===== config.mk =====
export PLATFORM = ihp-sg13g2
export DESIGN_NAME = shift_sequencer
export DESIGN_NICKNAME = d
export VERILOG_FILES = /design/src/rtl/ttl_shift_pkg.sv /design/src/rtl/shift_count.sv /design/src/rtl/shift_sequencer.sv
export SDC_FILE = /design/constraint.sdc
export NUM_CORES = 1
export LEC_CHECK = 0
export BUFFER_PORTS_ARGS = -buffer_cell sg13g2_buf_2
export CORE_UTILIZATION = 30
export CTS_BUF_LIST = sg13g2_buf_16
export DETAILED_ROUTE_END_ITERATION = 10
export GPL_TIMING_DRIVEN = 0
export PLACE_DENSITY = 0.56
export SLEW_MARGIN = 10
export SYNTH_ARGS = -nofsm -noshare
export SYNTH_HDL_FRONTEND = slang
export SYNTH_SLANG_ARGS = --single-unit

===== constraint.sdc =====
create_clock -name clock -period 2.3 [get_ports clock]
set_input_delay 0.115 -clock clock [delete_from_list [all_inputs] [get_ports clock]]
set_output_delay 0.115 -clock clock [all_outputs]
set_load 0.05 [all_outputs]

===== src/rtl/ttl_shift_pkg.sv =====
// ttl_shift_pkg: select encodings, FSM states and shift directions for the 74x194 shift sequencer
package ttl_shift_pkg;
    localparam logic [1:0] SEL_HOLD = 2'b00;
    localparam logic [1:0] SEL_UP   = 2'b01;
    localparam logic [1:0] SEL_DOWN = 2'b10;
    localparam logic [1:0] SEL_LOAD = 2'b11;
    localparam logic DIR_UP   = 1'b0;
    localparam logic DIR_DOWN = 1'b1;
    typedef enum logic [1:0] {IDLE, LOAD, SHIFT, DONE} state_e;
endpackage


===== src/rtl/shift_count.sv =====
// shift_count: loadable down-counter (clock, mr async clear, load/value, dec saturating at zero, zero flag)
module shift_count #(
    parameter int AMT_W = 4
) (
    input  logic             clock,
    input  logic             mr,
    input  logic             load,
    input  logic [AMT_W-1:0] value,
    input  logic             dec,
    output logic             zero
);
    logic [AMT_W-1:0] cnt_q;
    always_ff @(posedge clock or negedge mr)
        if (!mr) cnt_q <= '0;
        else if (load) cnt_q <= value;
        else if (dec && cnt_q != '0) cnt_q <= cnt_q - 1'b1;
    assign zero = cnt_q == '0;
endmodule


===== src/rtl/shift_sequencer.sv =====
// shift_sequencer: sequences a 74x194 cascade through load, N single-bit shifts and result hold
// Ports: req_* request handshake, res_* result handshake, sr_* cascade control and feedback.
module shift_sequencer
    import ttl_shift_pkg::*;
#(
    parameter int WIDTH = 8,
    parameter int AMT_W = 4
) (
    input  logic             clock,
    input  logic             mr,
    input  logic             req_valid,
    output logic             req_ready,
    input  logic [WIDTH-1:0] req_data,
    input  logic             req_dir,
    input  logic             req_rotate,
    input  logic             req_fill,
    input  logic [AMT_W-1:0] req_amount,
    output logic             res_valid,
    input  logic             res_ready,
    output logic [WIDTH-1:0] res_data,
    output logic [1:0]       sr_select,
    output logic             sr_dsr,
    output logic             sr_dsl,
    output logic [WIDTH-1:0] sr_d,
    input  logic [WIDTH-1:0] sr_q
);
    localparam logic [AMT_W-1:0] W_A = AMT_W'(WIDTH);
    state_e           state_q;
    logic [WIDTH-1:0] data_q;
    logic             dir_q, rot_q, fill_q, res_valid_q, zero, accept, shifting;
    logic [1:0]       sel_q;
    logic [AMT_W-1:0] n_eff;
    assign n_eff     = req_rotate ? (req_amount & (W_A - 1'b1)) : (req_amount > W_A ? W_A : req_amount);
    // mr gates ready so it is low during reset and high in the very first cycle after release
    assign req_ready = mr && state_q == IDLE;
    assign accept    = req_valid && req_ready;
    assign shifting  = state_q == SHIFT;
    // The counter also steps on the LOAD edge, so in SHIFT zero means this edge performs the last shift
    shift_count #(.AMT_W(AMT_W)) u_count (
        .clock(clock),
        .mr   (mr),
        .load (accept),
        .value(n_eff),
        .dec  (state_q == LOAD || shifting),
        .zero (zero)
    );
    always_ff @(posedge clock or negedge mr)
        if (!mr) begin
            state_q     <= IDLE;
            data_q      <= '0;
            dir_q       <= DIR_UP;
            rot_q       <= 1'b0;
            fill_q      <= 1'b0;
            sel_q       <= SEL_HOLD;
            res_valid_q <= 1'b0;
        end else begin
            case (state_q)
                IDLE: if (accept) begin
                    state_q <= LOAD;
                    data_q  <= req_data;
                    dir_q   <= req_dir;
                    rot_q   <= req_rotate;
                    fill_q  <= req_fill;
                    sel_q   <= SEL_LOAD;
                end
                LOAD: begin
                    state_q     <= zero ? DONE : SHIFT;
                    sel_q       <= zero ? SEL_HOLD : (dir_q == DIR_DOWN ? SEL_DOWN : SEL_UP);
                    res_valid_q <= zero;
                end
                SHIFT: if (zero) begin
                    state_q     <= DONE;
                    sel_q       <= SEL_HOLD;
                    res_valid_q <= 1'b1;
                end
                DONE: if (res_ready) begin
                    state_q     <= IDLE;
                    res_valid_q <= 1'b0;
                end
                default: state_q <= IDLE;
            endcase
        end
    assign sr_dsr    = shifting && dir_q == DIR_UP && (rot_q ? sr_q[WIDTH-1] : fill_q);
    assign sr_dsl    = shifting && dir_q == DIR_DOWN && (rot_q ? sr_q[0] : fill_q);
    assign sr_select = sel_q;
    assign sr_d      = data_q;
    assign res_valid = res_valid_q;
    assign res_data  = sr_q;
endmodule


### After elaboration in Yosys (flattened, before gate mapping)

Cells that the tools add are included.

* add/subtract/negate cells: 1
* $mul: 0
* div/mod/pow operators: 0
* order comparisons: 1
* equality and inequality tests: 6
* shift operators: 0
* multiplexer cells: 19
* bitwise logic cells: 1
* reductions and logical operators: 18

Operators by type and width (count)
* 4-bit 2-to-1 mux: 4
* 2-bit 2-to-1 mux: 7
* 3-bit AND reduction: 3
* 2-bit case mux with 4 select lines: 1
* 1-bit logical AND: 7
* 2-bit != test (second input constant): 3
* 2-bit case mux with 3 select lines: 1
* 3-bit nonzero test: 2
* 1-bit 2-to-1 mux: 5
* 2-bit equality test (second input constant): 2
* 4-bit greater-than comparator (second input constant): 1
* 4-bit logical NOT: 1
* 4-bit nonzero test: 1
* 4-bit by 1-bit subtractor with 4-bit output (second input constant): 1
* 1-bit case mux with 3 select lines: 1
* 2-bit by 1-bit equality test with 1-bit output (second input constant): 1
* 2-bit logical NOT: 1
* 2-bit AND reduction: 1
* 2-bit nonzero test: 1
* 1-bit logical OR: 1
* 1-bit inverter: 1

* flip-flop bits (word level): 20
* latch bits: 0
* bits in writable memories: 0
* bits in read-only memories: 0
* bits of input ports: 27
* memories: 0

### Longest topological paths before layout

Gate-level depths: netlist of run 1.

* depth in word-level cells: 5
* gate-level depth with buffers: 4
* gate-level depth less buffers: 3

### Hierarchy

From an unflattened synthesis of run 1, not the netlist that was laid out.

* cells, all modules: 105
* area, all modules: 1906.9 µm²

Modules (own cells, without submodules)
* shift_sequencer: instances 1, cells each 81, area an instance 1504.1 µm², seq. area each 783.8 µm²
* shift_count: instances 1, cells each 24, area an instance 402.8 µm², seq. area each 196.0 µm²

### Least setup slack after synthesis of run 1

OpenSTA, ideal clock, no wires.

* path type: reg2out
* from: register state_q[0]
* to: output port sr_dsl
* arrival: 1.048 ns
* required time: 2.185 ns
* slack: 1.137 ns
* cell stages (with the launch flop): 3
* path buffers: 1
* cells stage by stage: dfrbpq_1 buf_1 nor4_1

* cells in the longest elaborated chain, start to end: 3

Ends and longest elaborated chain
* start: declaration: line shift_sequencer.sv:28 `state_e state_q;`
* start signal: assignment: line shift_sequencer.sv:67 `state_q <= zero ? DONE : SHIFT;`
* 2-bit equality test: line shift_sequencer.sv:37 `assign shifting = state_q == SHIFT;`
* 1-bit logical AND (2 in series): line shift_sequencer.sv:84 `assign sr_dsl = shifting && dir_q == DIR_DOWN && (rot_q ? sr_q[0] : fill_q);`
* end: declaration: line shift_sequencer.sv:23 `output logic sr_dsl,`

No other way between the ends.

### Final worst setup path of run 1

* from: input port mr
* to: register data_q[4], in the netlist sr_d[4]

* cells in the longest elaborated chain, start to end: 3

Ends and longest elaborated chain
* start: declaration: line shift_sequencer.sv:10 `input logic mr,`
* 1-bit logical AND: line shift_sequencer.sv:35 `assign req_ready = mr && state_q == IDLE;`
* 1-bit logical AND: line shift_sequencer.sv:36 `assign accept = req_valid && req_ready;`
* 2-bit AND reduction (no line)
* end signal: assignment: line shift_sequencer.sv:60 `data_q <= req_data;`
* end: declaration: line shift_sequencer.sv:29 `logic [WIDTH-1:0] data_q;`

No other way between the ends.
A chain may end at the register's enable or synchronous reset.

==> impl_results.md, run 1 <==
* Parity-gate share of the synthesized area counting xor and xnor cells at 1.501%
* Synthesized instance count at 107
* Routed via count divided by cell count at 5.528
* Internal power contribution at 0.001272 W
* Placed Area at 0.002366 mm2
* Sum of routed wire segments on Metal2 at 2314 um
* Final standard cell area without fillers at 0.002593 mm2
* Setup-violating endpoint count in the final report at 0
* Critical-path top delay cell: sg13g2_buf_1
* Hold buffer count at CTS at 0
* Leakage power at 231.9 nW
* Net load switching power at 0.0005724 W
* Largest family of logic cells by synthesized area: simple AND/OR/NAND/NOR gates
* Peak VDD IR at 5499 uV
* Nets at 190
* Post-detailed-route wirelength per cell at 25.61 um
* Area of the placeable core at 0.006024 mm2
* Element type at the critical path start: input pin
* Die height at 115.3 um
* Data arrival at the endpoint of the critical path at 1360 ps
* Critical R2R Launch: state_q[0]$_DFFE_PN0P_
* Power density relative to cell area at 711.3 mW/mm2
* Share of the clock period used by the worst path at 58.57%
* Share of power burned in combinational logic at 35.4%
* Fin util at 43.04%
* Number of distinct library cells after synthesis at 25
* Result of the run: finished, final reports clean
* Max Clk Rate at 742.3 MHz
* Clock buffers created by TritonCTS at 5
* Metal4 layer wire length in the routed design at 22 um
* Count of buffering cells on the critical path with inverters included at 5
* Max-cap viol count at 0
* Sw frac at 31.04%
* Cell row count at 20
* Worst path setup slack after routing at 952.9 ps
* Flop pwr share at 41.6%
* Insertion delay of the later-clocked pin in the worst-skew pair at 130 ps
* Clock H-tree levels at 2
* Filler Cells Inserted at 368
* Detailed router's first-iteration violation count at 48
* Floorplan die area at 0.01329 mm2
* Wire length after detailed routing at 4124 um
* Number of max-fanout violations in the final report at 0
* Antenna viol nets, final at 0
* Sequential element share of the synthesized area at 50.66%
* Max clock buf depth at 2
* Min Clock Period, post-route at 1347 ps
* Simple-gate share of the synthesized area at 15.85%
* Hold path startpoint: req_data[7]
* Top Ports at 49
* Slew at the pin with the worst max-slew slack at 223.2 ps
* Drc violations at 0
* Largest net degree at the start of global routing at 9
* Largest fanout on the critical path at 8
* I/O Buffers at 42
* Number of optimization iterations in the first detailed-route pass at 4
* Grt total ovfl at 0
* Top Family by Delay on Critical Path: buffers and inverters
* Fraction of synthesized area in multiplexers at 11.26%
* Worst relative slew slack at 91.10%
* Library cell used as clock root buffer: sg13g2_buf_16
* FF+latch count, synth at 20
* Tot GR Track Use at 4.268%
* Taps Inserted at 0
* Post-Syn Area at 0.001934 mm2
* Maximum clock skew at final layout at 1.856 ps
* Total Neg Setup Slack at 0 ps
* Kind of critical path: in2reg
* Die Wd at 115.3 um
* Unrepaired setup endpoints after global routing: no
* Required time at the worst-slack endpoint at 2310 ps
* Layout area overhead at 34.05%
* Number of global-route vias before repair at 996
* Ordered cell list for the critical path: buf_2, buf_1, buf_1, nand2_2, nor2_2, buf_8, buf_1, mux2_1
* Avg Synthesized Cell Area at 18.08 um2
* Overall via count from detail_route at 890
* Gp weighted congestion at 0.5389
* Hold violation total from the final report at 0
* Count of final max-slew check failures at 0
* Crit path capture type: flip-flop
* Ys Warns at 1
* Worst slack on hold paths at 173.9 ps
* Largest incremental delay on the critical path at 250 ps
* Cell occurring most often along the worst timing path: sg13g2_buf_1
* Sinks on Clock Net at 20
* TritonCTS clock tree: built
* Net count after synthesis at 134
* Relative contribution of the clock network to total power at 23.0%
* First-pass GRT wire length at 6285 um
* Initial Util at 32.11%
* DP HPWL at 3470 um
* CTS clock-pin slew for the worst setup and hold paths at 20 ps
* Post-CTS Repair Setup Buffers at 0
* Place WS at 785.8 ps
* Routed length on Metal3 at 1788 um
* Proportion of layout cells with a drive suffix above 1 at 33.54%
* Worst hold path type: in2reg
* Post-cts repair resize count at 0
* Compound-gate portion of the synthesized area at 10.97%
* Total inserted antenna cells at 0
* Startpoint of the worst setup timing path: mr
* Antenna violations before repair at 0
==> synthesized netlist by cell type (all sizes together) <==
library cell,instances,area share [%]
and4,1,0.75
a221oi,4,3.0
xor2,1,0.75
and2,3,1.4
o21ai,7,3.3
mux2,12,11
or2,1,0.56
dfrbpq,20,51
nand2,1,0.56
or4,1,0.75
xnor2,1,0.75
a21o,1,0.66
nor2b,3,1.4
nor2,4,1.9
or3,2,1.3
a21oi,5,2.3
inv,10,2.8
nand2b,4,1.9
buf,13,6.9
a22oi,3,1.7
nand3,3,1.4
nor4,7,3.9
==> layout by cell type (no fill, tap or decap), types with 4 or more instances in the layout <==
cell,instances
sg13g2_buf_1,17
sg13g2_mux2_1,12
sg13g2_inv_1,10
sg13g2_dfrbpq_1,20
sg13g2_nand2b_1,4
sg13g2_nor4_1,7
sg13g2_a21oi_1,5
sg13g2_buf_16,5
sg13g2_buf_2,42
sg13g2_a221oi_1,4
sg13g2_o21ai_1,7
==> registers in the layout, indices dropped and copies added, names as in the netlist <==
signal / count
res_valid: 1
fill_q: 1
sr_d: 8
state_q: 2
u_count.cnt_q: 4
sr_select: 2
dir_q: 1
rot_q: 1
==> logic make-up after synthesis <==
family                    count (synthesis)
AOI/OAI and AO/OA                        20
xor gates and xnor gates                  2
buffers and inverters                    23
DFF                                      20
muxes                                    12
and+or+nand+nor                          30
==> through the flow <==
stage	power [W]	instances
3_5_place_dp	0.001425	156
2_1_floorplan	0.001241	107
4_1_cts	0.001851	161
5_1_grt	0.001921	161
6_report	0.001844	161
3_3_place_gp	0.001402	149
==> final timing paths <==
kind                                                 to  slack, ps  cells past startpoint
min                                 sr_d[7]$_DFFE_PN0P_        170                      2
min in group asynchronous  u_count.cnt_q[2]$_DFFE_PN0P_        350                      2
min reg2reg                         sr_d[5]$_DFFE_PN0P_        310                      1
max                                 sr_d[4]$_DFFE_PN0P_        950                      8
max reg2reg                         sr_d[4]$_DFFE_PN0P_       1110                      5
max in group asynchronous           sr_d[3]$_DFFE_PN0P_       1670                      3
==> power by group through the flow <==
| stage | Clock (W) | Sequential [W] | Combinational [W] |
|---|---|---|---|
| after floorplan | 0 | 0.000895 | 0.000345 |
| after global placement | 0 | 0.000764 | 0.000638 |
| after detailed placement | 0 | 0.000769 | 0.000655 |
| after CTS | 0.000428 | 0.000770 | 0.000653 |
| after global routing | 0.000440 | 0.000785 | 0.000696 |
| final | 0.000424 | 0.000767 | 0.000653 |
==> area by class of cell <==
cell class              instances  area [um2]  share of cell area [%]
plain buffers                  13       134.3                   5.178
repair buffers                 49       431.8                   16.65
inverters                      10       54.43                   2.099
flip-flops and latches         20       979.8                   37.79
clock buffers                   5       226.8                   8.747
multi-input cells              64       765.7                   29.53
==> worst register-to-register path, stage by stage (launching register included) <==
cell	delay [ps]
sg13g2_dfrbpq_1	220
sg13g2_or2_2	190
sg13g2_nor2_2	130
sg13g2_buf_8	110
sg13g2_buf_1	200
sg13g2_mux2_1	210
==> layer usage <==
layer | part of all wire, % | GRT usage [%] | vias to the layer above
Metal1 | - | - | 495
Metal2 | 56 | 10.59 | 385
Metal3 | 43 | 6.943 | 10
Metal4 | 0.53 | 0 | 0
Metal5 | 0 | 0 | -
Note: power is estimated with default switching activity, not from simulation.
==> run 2: changes to the inputs <==
--- a/config.mk
+++ b/config.mk
@@ -10,7 +10,7 @@
 export CTS_BUF_LIST = sg13g2_buf_16
 export DETAILED_ROUTE_END_ITERATION = 10
 export GPL_TIMING_DRIVEN = 0
-export PLACE_DENSITY = 0.56
+export PLACE_DENSITY = 0.59
 export SLEW_MARGIN = 10
 export SYNTH_ARGS = -nofsm -noshare
 export SYNTH_HDL_FRONTEND = slang
==> constraint.sdc (replaced) <==
create_clock -name clock -period 1.2 [get_ports clock]
set_input_delay 0.06 -clock clock [delete_from_list [all_inputs] [get_ports clock]]
set_output_delay 0.06 -clock clock [all_outputs]
set_load 0.05 [all_outputs]
==> run 2 against run 1 <==
Sequential share of layout area down 0.39 points; largest cell class unchanged; sequential power up 92%; final cell count unchanged; utilization up 0.45 points; die area unchanged; sequential cell count unchanged.
==> impl_results.md, run 2 (same netlist as run 1, synthesis figures left out) <==
* Max-cap viol count at 0 (unchanged)
* Unrepaired setup endpoints after global routing: no
* Max Clk Rate at 914.8 MHz
* Count of final max-slew check failures at 0 (unchanged)
* Worst relative slew slack at 90.54% (-0.56 points)
* Max clock buf depth at 2 (unchanged)
* CTS clock-pin slew for the worst setup and hold paths at 20 ps (about the same)
* Insertion delay of the later-clocked pin in the worst-skew pair at 130 ps (about the same)
* Cell row count at 20 (unchanged)
* Critical-path top delay cell: sg13g2_dfrbpq_1
* Proportion of layout cells with a drive suffix above 1 at 36.02% (+2.5 points)
* Initial Util at 32.11% (unchanged)
* Kind of critical path: reg2reg
* Antenna violations before repair at 0 (unchanged)
* Sinks on Clock Net at 20 (unchanged)
* Floorplan die area at 0.01329 mm2 (unchanged)
* Leakage power at 230.2 nW (-0.73%)
* Place WS at -143.3 ps (-929.1 ps)
* Largest incremental delay on the critical path at 230 ps (-20 ps)
* Overall via count from detail_route at 938 (+5.4%)
* Taps Inserted at 0 (unchanged)
* Data arrival at the endpoint of the critical path at 1110 ps (-250 ps)
* Largest net degree at the start of global routing at 9 (unchanged)
* Tot GR Track Use at 4.683% (+0.41 points)
* Required time at the worst-slack endpoint at 1210 ps (-1100 ps)
* Power density relative to cell area at 1363 mW/mm2 (+92%)
* DP HPWL at 3479 um (+0.26%)
* Slew at the pin with the worst max-slew slack at 237.3 ps (+14.02 ps)
* Worst path setup slack after routing at 106.9 ps (-846.0 ps)
* Leading cell type in the layout, fill and taps excluded: sg13g2_buf_2
* Clock buffers created by TritonCTS at 5 (unchanged)
* Area of the placeable core at 0.006024 mm2 (unchanged)
* Top Family by Delay on Critical Path: simple AND/OR/NAND/NOR gates
* Nets at 190 (unchanged)
* TritonCTS clock tree: built
* Number of max-fanout violations in the final report at 0 (unchanged)
* Post-CTS Repair Setup Buffers at 0 (unchanged)
* Wire length after detailed routing at 4259 um (+3.3%)
* Gp weighted congestion at 0.5500 (+2.1%)
* Peak VDD IR at 10300 uV (+87%)
* Library cell used as clock root buffer: sg13g2_buf_16
* Count of buffering cells on the critical path with inverters included at 2 (-3)
* Number of optimization iterations in the first detailed-route pass at 4 (unchanged)
* Number of global-route vias before repair at 1012 (+1.6%)
* Hold violation total from the final report at 0 (unchanged)
* Total inserted antenna cells at 0 (unchanged)
* Share of the clock period used by the worst path at 91.09%
* Element type at the critical path start: flip-flop
* Die height at 115.3 um (unchanged)
* First-pass GRT wire length at 6832 um (+8.7%)
* Worst hold path type: in2reg
* Drc violations at 0 (unchanged)
* Final standard cell area without fillers at 0.002620 mm2 (+1.0%)
* Routed via count divided by cell count at 5.826 (+5.4%)
* Result of the run: finished, final reports clean
* Top Ports at 49 (unchanged)
* Clock H-tree levels at 2 (unchanged)
* Highest-count cells in the layout ignoring fill and taps: sg13g2_buf_2 (43), sg13g2_dfrbpq_1 (20), sg13g2_buf_1 (14), sg13g2_mux2_1 (12), sg13g2_inv_1 (10)
* Post-route insts no fill at 161 (unchanged)
* Ordered cell list for the critical path: or2_2, nor2_2, buf_8, buf_2, mux2_1
* Die Wd at 115.3 um (unchanged)
* Max FFs per register at 8 (unchanged)
* Setup-violating endpoint count in the final report at 0 (unchanged)
* Detailed router's first-iteration violation count at 79 (+65%)
* Largest fanout on the critical path at 8 (unchanged)
* Layout area overhead at 35.46%
* Maximum clock skew at final layout at 0.8915 ps (-0.9650 ps)
* Post-detailed-route wirelength per cell at 26.45 um (+3.3%)
* Placed Area at 0.002366 mm2 (unchanged)
* Grt total ovfl at 0 (unchanged)
* Min Clock Period, post-route at 1093 ps
* I/O Buffers at 42 (unchanged)
* Crit path capture type: flip-flop
* Antenna viol nets, final at 0 (unchanged)
* Count of placed standard cells including taps at 156 (unchanged)
==> run 2: worst paths after layout <==
check	start	endpoint	slack, ps	cells past startpoint
max	state_q[0]$_DFFE_PN0P_	sr_d[4]$_DFFE_PN0P_	110	5
min	req_data[3]	sr_d[3]$_DFFE_PN0P_	110	2
max reg2reg	state_q[0]$_DFFE_PN0P_	sr_d[4]$_DFFE_PN0P_	110	5
min reg2reg	sr_d[3]$_DFFE_PN0P_	sr_d[3]$_DFFE_PN0P_	310	1
max in group asynchronous	mr	sr_d[2]$_DFFE_PN0P_	680	3
min in group asynchronous	mr	u_count.cnt_q[3]$_DFFE_PN0P_	220	2
==> run 2: routing by layer <==
layer	routed length (um)	GRT usage [%]
Metal2	2240	12.28
Metal4	190	0
Metal3	1829	7.126
Metal5	0	0
==> run 2: where the power goes <==
part / total [W] / switching, W / internal [W]
Combinational: 0.00127 / 0.000751 / 0.000524
Clock: 0.000828 / 0.000222 / 0.000606
Sequential: 0.00147 / 0.000145 / 0.00132
Total: 0.00357 / 0.00112 / 0.00245
==> run 2: repair_timing <==
action / 4_1_cts / 5_1_grt
gates resized for setup: 1 / 5
hold buffers: 0 / 0
endpoints found under the setup margin: 5 / 4
pin swaps: 0 / 0
==> run 2: area by class of cell <==
class | instances | area, um2
Fill cell | 374 | 3404
Buffer | 13 | 134.3
Inverter | 10 | 54.43
Sequential cell | 20 | 979.8
Timing Repair Buffer | 49 | 448.2
Multi-Input combinational cell | 64 | 776.6
Clock buffer | 5 | 226.8
==> run 2: through the flow <==
step	utilization (%)	hold WS, ps	power [W]	setup TNS [ps]
2_1_floorplan	-	157.0	0.002378	0
3_3_place_gp	38.43	248.0	0.002680	0
3_5_place_dp	39.28	249.5	0.002729	-1108
4_1_cts	43.07	106.4	0.003565	0
5_1_grt	43.49	112.5	0.003740	0
6_report	43.49	114.8	0.003571	0
